`config.mk`:
```
export PLATFORM = ihp-sg13g2
export DESIGN_NAME = demux_scan_ctrl
export DESIGN_NICKNAME = d
export VERILOG_FILES = /design/src/rtl/demux_scan_ctrl.sv
export SDC_FILE = /design/constraint.sdc
export NUM_CORES = 1
export LEC_CHECK = 0
export BUFFER_PORTS_ARGS = -buffer_cell sg13g2_buf_4
export CAP_MARGIN = 20
export CORE_MARGIN = 18
export CORE_UTILIZATION = 45
export DETAILED_ROUTE_END_ITERATION = 12
export GPL_TIMING_DRIVEN = 0
export PLACE_DENSITY = 0.68
export SLEW_MARGIN = 20
export SYNTH_ARGS = -nofsm -noshare
export SYNTH_HDL_FRONTEND = slang
export SYNTH_SLANG_ARGS = --single-unit
```
`constraint.sdc`:
```
create_clock -name clk -period 1.5 [get_ports clk]
set_clock_uncertainty 0.15 [all_clocks]
set_input_delay 0.225 -clock clk [delete_from_list [all_inputs] [get_ports clk]]
set_output_delay 0.225 -clock clk [all_outputs]
set_load 0.01 [all_outputs]
```
`src/rtl/demux_scan_ctrl.sv`:
```
// Channel-select sequencer for the 1x16 demux: steps sel across enabled
// channels with a programmable dwell, gating serial data onto the demux input.
module demux_scan_ctrl #(
    parameter int unsigned DWELL_W = 8
) (
    input  logic               clk,
    input  logic               rst_n,
    input  logic               start,
    input  logic               stop,
    input  logic               mode,
    input  logic [15:0]        ch_en,
    input  logic [DWELL_W-1:0] dwell,
    input  logic               data_in,
    output logic [3:0]         sel,
    output logic               inp,
    output logic               busy,
    output logic               done,
    output logic               wrap
);

    localparam int unsigned CH_N  = 16;
    localparam int unsigned SEL_W = 4;

    typedef enum logic {IDLE, SCAN} state_t;

    state_t             state, state_nxt;
    logic [SEL_W-1:0]   sel_nxt;
    logic               busy_nxt, done_nxt, wrap_nxt;
    logic [DWELL_W-1:0] cnt, cnt_nxt;
    logic [CH_N-1:0]    ch_snap, ch_snap_nxt;
    logic [DWELL_W-1:0] dwell_snap, dwell_snap_nxt;
    logic               mode_snap, mode_snap_nxt;
    logic [CH_N-1:0]    above;
    logic               dwell_end;

    // Priority pick of the lowest set bit in a channel mask.
    function automatic logic [SEL_W-1:0] lowest(input logic [CH_N-1:0] m);
        lowest = '0;
        for (int i = CH_N - 1; i >= 0; i--) begin
            if (m[i]) lowest = SEL_W'(i);
        end
    endfunction

    assign above     = ch_snap & ({{(CH_N-1){1'b1}}, 1'b0} << sel);
    assign dwell_end = (cnt == dwell_snap);
    assign inp       = data_in & busy;

    // State and registered outputs.
    always_ff @(posedge clk or negedge rst_n) begin
        if (!rst_n) begin
            state      <= IDLE;
            sel        <= '0;
            busy       <= 1'b0;
            done       <= 1'b0;
            wrap       <= 1'b0;
            cnt        <= '0;
            ch_snap    <= '0;
            dwell_snap <= '0;
            mode_snap  <= 1'b0;
        end else begin
            state      <= state_nxt;
            sel        <= sel_nxt;
            busy       <= busy_nxt;
            done       <= done_nxt;
            wrap       <= wrap_nxt;
            cnt        <= cnt_nxt;
            ch_snap    <= ch_snap_nxt;
            dwell_snap <= dwell_snap_nxt;
            mode_snap  <= mode_snap_nxt;
        end
    end

    // Next-state logic; stop overrides everything.
    always_comb begin
        state_nxt = state;
        if (stop) begin
            state_nxt = IDLE;
        end else begin
            case (state)
                IDLE: if (start && ch_en != '0) state_nxt = SCAN;
                SCAN: if (dwell_end && above == '0 && !mode_snap) state_nxt = IDLE;
                default: state_nxt = IDLE;
            endcase
        end
    end

    // Next values of the registered outputs, counter and snapshots.
    always_comb begin
        sel_nxt        = sel;
        cnt_nxt        = cnt;
        done_nxt       = 1'b0;
        wrap_nxt       = 1'b0;
        ch_snap_nxt    = ch_snap;
        dwell_snap_nxt = dwell_snap;
        mode_snap_nxt  = mode_snap;
        busy_nxt       = (state_nxt == SCAN);
        if (stop) begin
            sel_nxt = '0;
            cnt_nxt = '0;
        end else begin
            case (state)
                IDLE: begin
                    if (start && ch_en != '0) begin
                        ch_snap_nxt    = ch_en;
                        dwell_snap_nxt = dwell;
                        mode_snap_nxt  = mode;
                        sel_nxt        = lowest(ch_en);
                        cnt_nxt        = '0;
                    end else if (start) begin
                        done_nxt = 1'b1;
                    end
                end
                SCAN: begin
                    if (!dwell_end) begin
                        cnt_nxt = cnt + DWELL_W'(1);
                    end else begin
                        cnt_nxt = '0;
                        if (above != '0) begin
                            sel_nxt = lowest(above);
                        end else if (mode_snap) begin
                            sel_nxt  = lowest(ch_snap);
                            wrap_nxt = 1'b1;
                        end else begin
                            sel_nxt  = '0;
                            done_nxt = 1'b1;
                        end
                    end
                end
                default: begin
                    sel_nxt = '0;
                    cnt_nxt = '0;
                end
            endcase
        end
    end

endmodule
```
`ihp-sg13g2_excerpts/config.mk`:
```
# Some lines of ihp-sg13g2/config.mk
# The design's config.mk overrides what is set with ?=.
export DONT_USE_CELLS += \
sg13g2_lgcp_1 \
sg13g2_sighold \
sg13g2_slgcp_1 \
sg13g2_dfrbp_2
export CORE_MARGIN ?= 17.5
export PLACE_DENSITY ?= 0.65
export MIN_ROUTING_LAYER    ?= Metal2
export MAX_ROUTING_LAYER    ?= Metal5
```
`ihp-sg13g2_excerpts/tech.lef`:
```
# Some lines of ihp-sg13g2/lef/sg13g2_tech.lef
LAYER Metal1
  TYPE ROUTING ;
  DIRECTION HORIZONTAL ;
  PITCH 0.42 ;
  WIDTH 0.16 ;
END Metal1
LAYER Metal2
  TYPE ROUTING ;
  DIRECTION VERTICAL ;
  PITCH 0.48 ;
  WIDTH 0.20 ;
END Metal2
LAYER Metal3
  TYPE ROUTING ;
  DIRECTION HORIZONTAL ;
  PITCH 0.42 ;
  WIDTH 0.20 ;
END Metal3
LAYER Metal4
  TYPE ROUTING ;
  DIRECTION VERTICAL ;
  PITCH 0.48 ;
  WIDTH 0.20 ;
END Metal4
LAYER Metal5
  TYPE ROUTING ;
  DIRECTION HORIZONTAL ;
  PITCH 0.42 ;
  WIDTH 0.20 ;
END Metal5
# Some lines of ihp-sg13g2/lef/sg13g2_stdcell.lef
SITE CoreSite
  CLASS CORE ;
  SIZE 0.48 BY 3.78 ;
END CoreSite
```
`ihp-sg13g2_excerpts/setRC.tcl`:
```
# Some lines of ihp-sg13g2/setRC.tcl
# kohm/um and pF/um, for estimates until the routed wires are extracted.
set_layer_rc -layer Metal2 -resistance 2.53519E-03 -capacitance 1.69121E-04
set_layer_rc -layer Metal3 -resistance 1.54329E-03 -capacitance 1.82832E-04
set_layer_rc -layer Metal4 -resistance 6.31424E-04 -capacitance 1.66454E-04
set_layer_rc -layer Metal5 -resistance 6.84051E-04 -capacitance 8.57431E-05
set_wire_rc -signal -resistance 2.07259E-03 -capacitance 1.73072E-04
set_wire_rc -clock -resistance 2.48603E-03 -capacitance 1.44812E-04
```
`ihp-sg13g2_excerpts/cells.lib`:
```
/* An excerpt, not the whole library; the values are those that the flow read. Cells: for some kinds
   of gate, the type with the most total area after synthesis (run 1). Some cells of the worst setup
   path after synthesis (run 1) are included. Delay tables are given for some arcs of that path. Of
   an arc's conditions, only those that set its delay on the path are kept. The other tables are
   samples, cut to their first index points. Everything else is left out. */
/* ihp-sg13g2/lib/sg13g2_stdcell_typ_1p20V_25C.lib */
library (sg13g2_stdcell_typ_1p20V_25C) {
  delay_model : table_lookup;
  capacitive_load_unit (1,pf);
  leakage_power_unit : "1pW";
  time_unit : "1ns";
  voltage_unit : "1V";
  input_threshold_pct_fall : 50;
  input_threshold_pct_rise : 50;
  nom_temperature : 25;
  nom_voltage : 1.2;
  output_threshold_pct_fall : 50;
  output_threshold_pct_rise : 50;
  slew_lower_threshold_pct_fall : 20;
  slew_lower_threshold_pct_rise : 20;
  slew_upper_threshold_pct_fall : 80;
  slew_upper_threshold_pct_rise : 80;
  operating_conditions (sg13g2_stdcell_typ_1p20V_25C) {
    process : 1;
    temperature : 25;
    voltage : 1.2;
  }
  power_lut_template (POWER_7x7ds1) {
    variable_1 : input_transition_time;
    variable_2 : total_output_net_capacitance;
  }
  lu_table_template (TIMING_DELAY_7x7ds1) {
    variable_1 : input_net_transition;
    variable_2 : total_output_net_capacitance;
  }
  power_lut_template (passive_POWER_7x1ds1) {
    variable_1 : input_transition_time;
  }
  cell (sg13g2_a21o_1) {
    area : 12.7008;
    pin (X) {
      direction : "output";
      function : "((A1*A2)+B1)";
      timing () {
        related_pin : "B1";
        timing_sense : positive_unate;
        timing_type : combinational;
        when : "(A1 * !A2)";
        cell_fall (TIMING_DELAY_7x7ds1) {
          index_1 ("0.0186, 0.0966, 0.174, 0.3294, 0.6408, 1.263, 2.5074");
          index_2 ("0.001, 0.0234, 0.039, 0.0648, 0.108, 0.18, 0.3");
          values ( \
            "0.0901402, 0.154753, 0.190701, 0.248833, 0.345181, 0.505336, 0.771759", \
            "0.12255, 0.187535, 0.223801, 0.282021, 0.378277, 0.538487, 0.805015", \
            "0.146158, 0.212662, 0.249121, 0.307515, 0.404032, 0.564307, 0.83072", \
            "0.180788, 0.24963, 0.286374, 0.344934, 0.441959, 0.602351, 0.869126", \
            "0.228856, 0.303456, 0.340949, 0.39918, 0.496167, 0.656833, 0.923722", \
            "0.291131, 0.376099, 0.414691, 0.472539, 0.569275, 0.729958, 0.997325", \
            "0.370661, 0.475097, 0.517637, 0.578478, 0.676273, 0.835808, 1.10286" \
          );
        }
      }
    }
    pin (A1) {
      direction : "input";
      capacitance : 0.00271758;
    }
    pin (A2) {
      direction : "input";
      capacitance : 0.00280734;
    }
    pin (B1) {
      direction : "input";
      capacitance : 0.00263163;
    }
  }
  cell (sg13g2_a21oi_1) {
    area : 9.072;
    cell_leakage_power : 114.477;
    pin (Y) {
      direction : "output";
      function : "!((A1*A2)+B1)";
    }
    pin (A1) {
      direction : "input";
      capacitance : 0.00301392;
    }
    pin (A2) {
      direction : "input";
      capacitance : 0.00304949;
    }
    pin (B1) {
      direction : "input";
      capacitance : 0.00287829;
    }
  }
  cell (sg13g2_dfrbpq_1) {
    area : 48.9888;
    cell_leakage_power : 510.516;
    pin (Q) {
      direction : "output";
      function : "IQ";
    }
    pin (CLK) {
      direction : "input";
      capacitance : 0.00276968;
      internal_power () {
        rise_power (passive_POWER_7x1ds1) {
          index_1 ("0.0186, 0.0966");
          values ( \
            "0.0110468, 0.0106605" \
          );
        }
      }
    }
    pin (D) {
      direction : "input";
      capacitance : 0.00141962;
    }
    pin (RESET_B) {
      direction : "input";
      capacitance : 0.00508666;
    }
    ff (IQ,IQN) {
      clear : "RESET_B'";
      clocked_on : "CLK";
      next_state : "D";
    }
  }
  cell (sg13g2_mux2_1) {
    area : 18.144;
    cell_leakage_power : 246.339;
    pin (X) {
      direction : "output";
      function : "(!S*A0)+(S*A1)";
      internal_power () {
        related_pin : "S";
        rise_power (POWER_7x7ds1) {
          index_1 ("0.0186, 0.0966, 0.174");
          index_2 ("0.001, 0.0234");
          values ( \
            "0.00907677, 0.00945737", \
            "0.00898543, 0.00934673", \
            "0.00895423, 0.00924473" \
          );
        }
      }
    }
    pin (A0) {
      direction : "input";
      capacitance : 0.00278055;
    }
    pin (A1) {
      direction : "input";
      capacitance : 0.00288461;
    }
    pin (S) {
      direction : "input";
      capacitance : 0.00505031;
    }
  }
  cell (sg13g2_nor2_1) {
    area : 7.2576;
    cell_leakage_power : 82.9235;
    pin (Y) {
      direction : "output";
      function : "!(A+B)";
    }
    pin (A) {
      direction : "input";
      capacitance : 0.00304068;
    }
    pin (B) {
      direction : "input";
      capacitance : 0.00291906;
    }
  }
  cell (sg13g2_o21ai_1) {
    area : 9.072;
    cell_leakage_power : 126.64;
    pin (Y) {
      direction : "output";
      function : "!((A1+A2)*B1)";
      timing () {
        related_pin : "A2";
        timing_sense : negative_unate;
        timing_type : combinational;
        cell_fall (TIMING_DELAY_7x7ds1) {
          index_1 ("0.0186, 0.0966, 0.174, 0.3294, 0.6408, 1.263, 2.5074");
          index_2 ("0.001, 0.0234, 0.039, 0.0648, 0.108, 0.18, 0.3");
          values ( \
            "0.0393224, 0.133673, 0.19786, 0.304057, 0.481726, 0.777599, 1.27088", \
            "0.0625656, 0.168741, 0.233757, 0.340186, 0.518086, 0.81456, 1.30742", \
            "0.0752713, 0.197652, 0.26575, 0.373535, 0.551716, 0.848064, 1.34173", \
            "0.0903018, 0.244209, 0.320506, 0.435625, 0.617644, 0.914489, 1.40805", \
            "0.105905, 0.314431, 0.408094, 0.540585, 0.739224, 1.04678, 1.54334", \
            "0.119384, 0.412472, 0.536391, 0.703169, 0.938571, 1.28172, 1.80436", \
            "0.127418, 0.532428, 0.707497, 0.935265, 1.23622, 1.65535, 2.25106" \
          );
        }
      }
    }
    pin (A1) {
      direction : "input";
      capacitance : 0.00337155;
    }
    pin (A2) {
      direction : "input";
      capacitance : 0.0033406;
    }
    pin (B1) {
      direction : "input";
      capacitance : 0.00320963;
    }
  }
}
```
## Cells and area after synthesis (run 1), for the excerpt's cell types

Cells by type:

| cell | count | area of all instances (um^2) |
|---|---|---|
| dfrbpq_1 | 40 | 1959.6 |
| mux2_1 | 19 | 344.7 |
| o21ai_1 | 34 | 308.4 |
| nor2_1 | 29 | 210.5 |
| a21oi_1 | 20 | 181.4 |
| a21o_1 | 9 | 114.3 |
| types not in the excerpt (27) | 160 | 1629.0 |
| all cells | 311 | 4747.9 |

## Worst setup path after synthesis (run 1), arc by arc

OpenSTA, ideal clock, no wires.

| start of the path | value |
|---|---|
| path type | register to register |
| launch clock arrival | 0.0000 ns |

Arc by arc:

| cell | arc | edges | input transition (ns) | fanout | load (pF) | cell delay (ns) |
|---|---|---|---|---|---|---|
| dfrbpq_1 | CLK->Q | rise->rise | 0.0000 | 3 | 0.0247 | 0.2160 |
| buf_8 | A->X | rise->rise | 0.1082 | 10 | 0.0298 | 0.1089 |
| and3_1 | B->X | rise->rise | 0.0322 | 2 | 0.0061 | 0.1217 |
| o21ai_1 | A2->Y | rise->fall | 0.0447 | 2 | 0.0057 | 0.0677 |
| a21o_1 | B1->X | fall->fall | 0.0587 | 3 | 0.0109 | 0.1353 |
| nor4_2 | A->Y | fall->rise | 0.0506 | 3 | 0.0083 | 0.1656 |
| and3_1 | A->X | rise->rise | 0.1349 | 2 | 0.0056 | 0.1491 |
| nand3b_1 | B->Y | rise->fall | 0.0448 | 2 | 0.0059 | 0.0951 |
| a21o_1 | A2->X | fall->fall | 0.0780 | 1 | 0.0014 | 0.1256 |

| at the end point | value |
|---|---|
| arrival | 1.1850 ns |
| required time | 1.2308 ns |
| path slack | 0.0458 ns |

==> results of run 1 <==
==> metal layers <==
metal / up-vias / track usage / part of all wire
Metal4: 0 / 0.00316 / 0.052
Metal3: 109 / 0.124 / 0.44
Metal5: - / 0 / 0
Metal1: 1339 / - / -
Metal2: 1172 / 0.182 / 0.51
==> repair_timing <==
item                                    CTS  global route
endpoints found under the setup margin   15            21
gates resized for setup                  25            26
hold endpoints to repair                  0             1
setup buffers                            18            25
hold buffers                              0             1
pin swaps                                12            18
==> final cells by class <==
| type | count | area [µm²] |
|---|---|---|
| Inverter | 18 | 105 |
| Clock buffer | 9 | 131 |
| Multi-Input combinational cell | 241 | 2610 |
| Sequential cell | 40 | 1970 |
| Buffer | 10 | 127 |
| Fill cell | 539 | 3960 |
| Timing Repair Buffer | 97 | 1140 |
==> critical path, delay by kind of cell, from the launching register on <==
| kind | cells | cell delay, ns |
|---|---|---|
| compound gates | 4 | 0.43 |
| simple gates | 3 | 0.33 |
| buf+inv | 3 | 0.29 |
| flops | 1 | 0.22 |
==> cell usage in the layout (no fill, tap or decap), types with 2 or more instances in the layout <==
master,Yosys,routed
nand3_1,9,9
nor4_2,5,7
nor2_1,29,26
nor2_2,1,4
buf_2,4,10
or2_1,14,14
a21oi_1,20,17
o21ai_1,34,34
nor2b_1,10,9
nand2b_1,10,10
nand2_1,20,17
nor3_2,1,2
a21oi_2,2,5
nand4_1,2,2
dfrbpq_2,0,5
a22oi_1,10,10
buf_8,3,7
mux2_1,19,19
nor4_1,7,5
nand3b_1,3,3
nor3_1,7,6
and2_1,6,6
inv_1,18,16
a221oi_1,5,5
buf_1,4,49
buf_4,1,47
xor2_1,8,8
buf_16,0,2
a21o_1,9,9
and3_1,6,6
dfrbpq_1,40,35
nand2_2,1,4
==> power by group through the flow <==
stage          logic [mW]  clock network, mW  registers, mW
6_report             1.03              0.456           1.78
2_1_floorplan       0.530                  0           1.75
3_5_place_dp        0.777                  0           1.79
4_1_cts             0.893              0.471           1.77
3_3_place_gp        0.745                  0           1.78
5_1_grt              1.11              0.515           1.80
==> stage by stage <==
stage	hold slack (ns)	util	std cells	setup slack (ns)
2_1_floorplan	0.135	-	311	0.0458
3_3_place_gp	0.151	0.526	348	-0.172
3_5_place_dp	0.159	0.540	367	-0.317
4_1_cts	0.00771	0.578	393	-0.0654
5_1_grt	0.00857	0.606	415	-0.144
6_report	0.0268	0.606	415	-0.0383
==> final timing paths <==
path | end | slack [ns] | depth (start not counted)
hold / removal | ch_snap[4]$_DFFE_PN0P_ | 0.03 | 3
hold reg to reg | cnt[7]$_DFFE_PN0P_ | 0.17 | 2
setup reg to reg | sel[0]$_DFFE_PN0P_ | -0.04 | 10
max in group asynchronous | ch_snap[2]$_DFFE_PN0P_ | 0.69 | 3
min in group asynchronous | sel[1]$_DFFE_PN0P_ | 0.20 | 2
setup / recovery | sel[0]$_DFFE_PN0P_ | -0.04 | 10
==> sequential cells by signal, indices dropped and copies added (netlist names) <==
name,count
ch_snap,16
cnt,8
dwell_snap,8
sel,4
done,1
mode_snap,1
state,1
wrap,1
==> cell families (layout without fill, tap and decap cells) <==
logic type / after synthesis / after routing / synth area share
compound gates: 80 / 80 / 0.172
buf+inv: 30 / 134 / 0.0524
flops: 40 / 40 / 0.413
mux: 19 / 19 / 0.0726
simple gates: 133 / 133 / 0.263
xor+xnor: 9 / 9 / 0.0275
==> results.cfg, run 1 <==
[synthesis]
ys_seq_area_frac = 0.413
synth_cell_types = 33
synthCells = 311
synth.top_cells.by_count = dfrbpq_1 (40), o21ai_1 (34), nor2_1 (29), a21oi_1 (20), nand2_1 (20)
yosysTopAreaCell = dfrbpq_1
yosys.area.top_type_share = 0.413
synth_fp_nets = 341
synth.most_common_cell = dfrbpq_1
syn_area_um2 = 4750
synthTopCellsByArea = dfrbpq_1 (41%), mux2_1 (7.3%), o21ai_1 (6.5%), nor2_1 (4.4%), a21oi_1 (3.8%)
yosys_warnings = 1
yosys_most_used_dff = dfrbpq_1
synth_area_per_cell_um2 = 15.3
ys_seq_elements = 40

[critical_path]
cp.required_ns = 1.45
setup.worst_path.class = reg2reg
critPathSlowestCell = dfrbpq_2
critPathLaunchType = flip-flop
startpoint = sel[1]$_DFFE_PN0P_
cp_max_fo = 6
r2r-start = sel[1]$_DFFE_PN0P_
cp_slowest_stage_delay_ns = 0.22
worst_ep_arrival_time_ns = 1.48
crit_path_cell_trace = buf_8 > buf_16 > nand2_2 > a22oi_1 > a21oi_2 > nor4_2 > buf_2 > a21o_1 > a221oi_1 > nor3_2
cp-end-kind = flip-flop

[min_path]
hp-class = in2reg
hold_start = ch_en[4]

[timing]
period_minus_slack_ns = 1.54
hold_viol_final = 0
drv_slew = 0
layout_worst_path_cycle_share = 1.03
setup_tns_ns = -0.0990
setup_viol = 3
max_slew_margin = 0.896
rsz0062_at_grt = yes
worst_slew_pin_slew_ns = 0.261
worst_slack_ns = -0.0383
max_freq_ghz = 0.650
drv_fanout = 0

[cells_and_area]
final_nets = 447
postLayoutCellArea_um2 = 6090
area_growth_pct = 28.2
drive_gt1_frac = 0.231
n_antenna_cell = 0

[die]
core-area_um2 = 10000
die_h_um = 139
start_util = 0.473
ios = 38
n_tap_cell = 0
die_area_um2 = 19200
rows = 26
fp.dieW_um = 139

[power_and_ir_drop]
power_leakage_nw = 287
pwr-share-comb = 0.315
ir_drop_mv = 6.49
seqPwrFrac = 0.546
p_int_mw = 2.42
power_mw = 3.26
swShare = 0.259
clkPwrFrac = 0.140
switchingPower_uw = 844
power.density_nw_per_um2 = 536

[detailed_routing]
first_pass_iters = 4
wl_metal3_um = 4680
antenna_left = 0
via_per_inst = 6.31
metal4WireLength_um = 551
vias = 2620
drt_iter0_markers = 165
routed_wl_um = 10600
drt-metal2-wl_um = 5410
wl_per_cell_um = 25.6
drc = 0

[clock_tree]
clk_latency_ns = 0.23
ctsHtreeMaxLevel = 3
cts_buffers = 9
path_clk_slew_ns = 0.05
cts_tree = done
root_buffer = buf_4
cts_sinks = 40
clk_path_buf_depth = 2

[grt]
grt_antenna_before_repair = 0
grt-ovfl-total = 0
grt_use_total = 0.0754
grt_max_degree = 9
grt_first_pass_wirelength_um = 16300
grt_pass1_vias = 2561

[placed_design]
dp_hpwl_um = 7860
io_buffers = 37
placed_area_um2 = 5420
gp_congestion = 0.497

[status]
violations = negative setup slack
status = finished, violations left

[job]
cap_viol_max_count = 0
(Power assumes the default switching activity.)
==> inputs of run 2 (changes only) <==
RECOVER_POWER = 100   (was default)
SKIP_CTS_REPAIR_TIMING = 1   (was default)
SLEW_MARGIN = default   (was 20)
==> run 2 against run 1 <==
The flow still finishes with violations (negative setup slack); final cell count is 4.3% lower; routed wire length is 4.3% lower; worst hold slack worse by 0.0030 ns; global-route usage is 0.30 points lower; critical path depth is 1 lower; core utilization is 2.1 points lower; via count is 5.3% lower.
==> results.cfg, run 2 (synthesized netlist as in run 1, its figures left out) <==
[status]
status = finished, violations left
violations = negative setup slack

[detailed_routing]
antenna_left = 0
drc = 0
wl_per_cell_um = 25.6
via_per_inst = 6.25
drt_iter0_markers = 133
routed_wl_um = 10200
vias = 2481
first_pass_iters = 4

[timing]
drv_fanout = 0
worst_slack_ns = -0.0927
setup_viol = 5
layout_worst_path_cycle_share = 1.06
worst_slew_pin_slew_ns = 0.252
max_slew_margin = 0.900
hold_viol_final = 0
period_minus_slack_ns = 1.59
setup_tns_ns = -0.228
drv_slew = 0
max_freq_ghz = 0.628
rsz0062_at_grt = yes

[die]
die_h_um = 139
rows = 26
die_area_um2 = 19200
core-area_um2 = 10000
ios = 38
start_util = 0.473
fp.dieW_um = 139
n_tap_cell = 0

[cells_and_area]
final_nets = 429
drive_gt1_frac = 0.209
n_antenna_cell = 0
fin_util = 0.585
area_growth_pct = 23.7
regMostFlops = ch_snap
layout_commonest_cell = buf_4
largest_registers = ch_snap: 16 flops, cnt: 8 flops, dwell_snap: 8 flops
postLayoutCellArea_um2 = 5880
largest_reg_flops = 16
final_cell_mix = buf_4 (46), buf_1 (37), dfrbpq_1 (36)

[clock_tree]
cts_sinks = 40
root_buffer = buf_4
ctsHtreeMaxLevel = 3
cts_tree = done
clk_latency_ns = 0.23
cts_buffers = 9
clk_path_buf_depth = 2
path_clk_slew_ns = 0.05

[critical_path]
timing.reg2reg.worst_path_depth = 9
cp_max_fo = 8
cp.required_ns = 1.43
critPathLaunchType = flip-flop
r2r-start = sel[1]$_DFFE_PN0P_
reg2reg_to = done$_DFF_PN0_
cp-end-kind = flip-flop
cp_slowest_stage_delay_ns = 0.21
setup.worst_path.class = reg2reg
critPathSlowestCell = dfrbpq_2
startpoint = sel[1]$_DFFE_PN0P_
crit_path_cell_trace = buf_2 > buf_4 > nand3_1 > nand4_1 > nand2_2 > nor4_2 > and3_1 > nand3b_1 > o21ai_1
worst_ep_arrival_time_ns = 1.53
cp-endpoint = done$_DFF_PN0_
r2r_setup_slack_ns = -0.09

[placed_design]
placed_area_um2 = 5420
gp_congestion = 0.497
io_buffers = 37
dp_hpwl_um = 7860

[grt]
grt_use_total = 0.0724
grt_max_degree = 9
grt_first_pass_wirelength_um = 15600
grt_pass1_vias = 2455
grt_antenna_before_repair = 0
grt-ovfl-total = 0

[power_and_ir_drop]
p_int_mw = 2.35
seqPwrFrac = 0.562
power.density_nw_per_um2 = 537
ir_drop_mv = 6.16
swShare = 0.254
clkPwrFrac = 0.145
switchingPower_uw = 802
power_leakage_nw = 293
pwr-share-comb = 0.293

[min_path]
hp-class = in2reg

[job]
cap_viol_max_count = 0
==> run 2: layer usage <==
layer	track usage	up-vias	wire, µm
Metal1	-	1309	-
Metal2	0.174	1113	5320
Metal3	0.122	57	4580
Metal4	0	2	253
Metal5	0	-	18
==> run 2: how the worst min path moves through the flow <==
stage | start | to | cells past startpoint
floorplan | cnt[7]$_DFFE_PN0P_ | cnt[7]$_DFFE_PN0P_ | 2
global placement | cnt[7]$_DFFE_PN0P_ | cnt[7]$_DFFE_PN0P_ | 2
detailed placement | cnt[7]$_DFFE_PN0P_ | cnt[7]$_DFFE_PN0P_ | 2
CTS | ch_en[6] | ch_snap[6]$_DFFE_PN0P_ | 3
global route | ch_en[4] | ch_snap[4]$_DFFE_PN0P_ | 3
finish | ch_en[13] | ch_snap[13]$_DFFE_PN0P_ | 3
==> run 2: final cells by class <==
class	count	area, µm²
inverters	18	98.0
flip-flops and latches	40	1970
repair buffers	78	958
multi-input cells	241	2590
fillers	567	4170
plain buffers	11	127
clock buffers	9	131
==> run 2: per-stage QoR <==
stage          cells  power, mW  hold WS, ns  worst slack (ns)
2_1_floorplan    311       2.28        0.135            0.0458
3_3_place_gp     348       2.53        0.151            -0.172
3_5_place_dp     367       2.56        0.159            -0.317
4_1_cts          376       3.02      0.00772            -0.331
5_1_grt          397       3.32     0.000246            -0.200
6_report         397       3.16       0.0238           -0.0927
==> run 2: worst max-delay path: cells and delay by family (launching register included) <==
family / cells / cell delay, ns
compound gates: 1 / 0.12
buf+inv: 2 / 0.22
simple gates: 6 / 0.76
flops: 1 / 0.21
==> run 2: power by group through the flow <==
stage / Clock (mW) / Combinational (mW) / Sequential [mW]
4_1_cts: 0.471 / 0.781 / 1.77
2_1_floorplan: 0 / 0.530 / 1.75
5_1_grt: 0.515 / 1.01 / 1.79
3_5_place_dp: 0 / 0.777 / 1.79
6_report: 0.457 / 0.925 / 1.77
3_3_place_gp: 0 / 0.745 / 1.78
==> inputs of run 3 (changes only) <==
CORE_MARGIN = default   (was 18)
CTS_BUF_LIST = sg13g2_buf_8   (was default)
==> run 3 against run 2 <==
The run still ends with negative setup slack unresolved; design area up 1.1%; setup slack gained 0.049 ns; critical path type unchanged; via count grew 1.1%; global-route usage is 0.12 points higher; core utilization is 0.67 points higher; critical path depth is 2 lower; register-to-register slack gained 0.05 ns.
==> results.cfg, run 3 (synthesized netlist as in run 1, its figures left out) <==
[status]
status = finished, violations left
violations = negative setup slack

[die]
die_area_um2 = 19000
die_h_um = 138
core-area_um2 = 10000
start_util = 0.473
fp.dieW_um = 138
rows = 26
n_tap_cell = 0
ios = 38

[critical_path]
setup.worst_path.class = reg2reg
cp.required_ns = 1.38
cp-end-kind = flip-flop
worst_ep_arrival_time_ns = 1.43
critPathLaunchType = flip-flop
cp_max_fo = 5

[detailed_routing]
wl_metal3_um = 4680
drt_iter0_markers = 169
metal4WireLength_um = 373
drc = 0
drt-metal2-wl_um = 5020
wl_per_cell_um = 25.3
routed_wl_um = 10100
first_pass_iters = 4
via_per_inst = 6.30
antenna_left = 0
vias = 2508

[timing]
setup_viol = 3
max_slew_margin = 0.902
max_freq_ghz = 0.648
worst_slack_ns = -0.0441
setup_tns_ns = -0.0863
worst_slew_pin_slew_ns = 0.245
drv_slew = 0
drv_fanout = 0
rsz0062_at_grt = yes
hold_viol_final = 0
layout_worst_path_cycle_share = 1.03
hold_slack_ns = 0.0752
period_minus_slack_ns = 1.54

[cells_and_area]
regMostFlops = ch_snap
final_cell_mix = buf_1 (37), dfrbpq_1 (35), buf_4 (35)
largest_reg_flops = 16
n_antenna_cell = 0
postLayoutCellArea_um2 = 5940
drive_gt1_frac = 0.214
nFillCells = 554
area_growth_pct = 25.1
final_nets = 430
fin_util = 0.591
finalNonFillerCells = 398
largest_registers = ch_snap: 16 flops, cnt: 8 flops, dwell_snap: 8 flops
layout_commonest_cell = buf_1

[clock_tree]
clk_path_buf_depth = 2
cts_sinks = 40
ctsHtreeMaxLevel = 3
clk_latency_ns = 0.17
cts_tree = done
root_buffer = buf_8
path_clk_slew_ns = 0.03
cts_buffers = 9

[power_and_ir_drop]
ir_drop_mv = 4.43
power_mw = 3.41
power_leakage_nw = 292
power.density_nw_per_um2 = 574

[job]
cap_viol_max_count = 0

[grt]
grt_antenna_before_repair = 0
grt_max_degree = 9
grt_first_pass_wirelength_um = 15700
grt_use_total = 0.0736
grt-ovfl-total = 0
grt_pass1_vias = 2492

[placed_design]
dp_hpwl_um = 7850
placed_area_um2 = 5420
dp.cells = 366
dp_slack_ns = -0.320
io_buffers = 37
gp_congestion = 0.496

[min_path]
hp-class = in2reg
-- run 3: cell count changes in the layout (fill, tap and decap cells not counted), sizes merged --
cell and delta:
buf +1, dlygate4sd2 +1, dlygate4sd3 -1
-- run 3: power by group --
part           internal, mW  switching (mW)
Sequential             1.66           0.118
Clock                 0.440           0.275
Combinational         0.473           0.441
-- run 3: routing by layer --
layer / track usage / vias to the layer above / share of wire
Metal5: 0 / - / 0
Metal4: 0 / 0 / 0.037
Metal3: 0.124 / 75 / 0.46
Metal2: 0.177 / 1127 / 0.50
Metal1: - / 1306 / -
-- run 3: worst paths after layout --
path                       depth (start not counted)                     end  slack, ns                    from
setup / recovery                                   7          done$_DFF_PN0_      -0.04  ch_snap[8]$_DFFE_PN0P_
hold / removal                                     3  ch_snap[4]$_DFFE_PN0P_       0.08                ch_en[4]
setup reg to reg                                   7          done$_DFF_PN0_      -0.04  ch_snap[8]$_DFFE_PN0P_
hold reg to reg                                    2      cnt[7]$_DFFE_PN0P_       0.16      cnt[7]$_DFFE_PN0P_
max in group asynchronous                          3  ch_snap[0]$_DFFE_PN0P_       0.59                   rst_n
min in group asynchronous                          2      sel[1]$_DFFE_PN0P_       0.29                   rst_n
-- run 3: worst max-delay path, stage by stage, from the launching register on --
cell and delay, ns:
dfrbpq_1 0.21, or2_1 0.17, a22oi_1 0.17, nand2_2 0.10, nor4_2 0.19, and3_1 0.17, nand3b_1 0.13, o21ai_1 0.12
-- run 3: area by class of cell --
| type | count | area, µm² | area share |
|---|---|---|---|
| Sequential cell | 40 | 1970 | 0.331 |
| Clock buffer | 9 | 212 | 0.0357 |
| Multi-Input combinational cell | 241 | 2590 | 0.435 |
| Timing Repair Buffer | 80 | 962 | 0.162 |
| Inverter | 18 | 102 | 0.0171 |
| Buffer | 10 | 112 | 0.0189 |
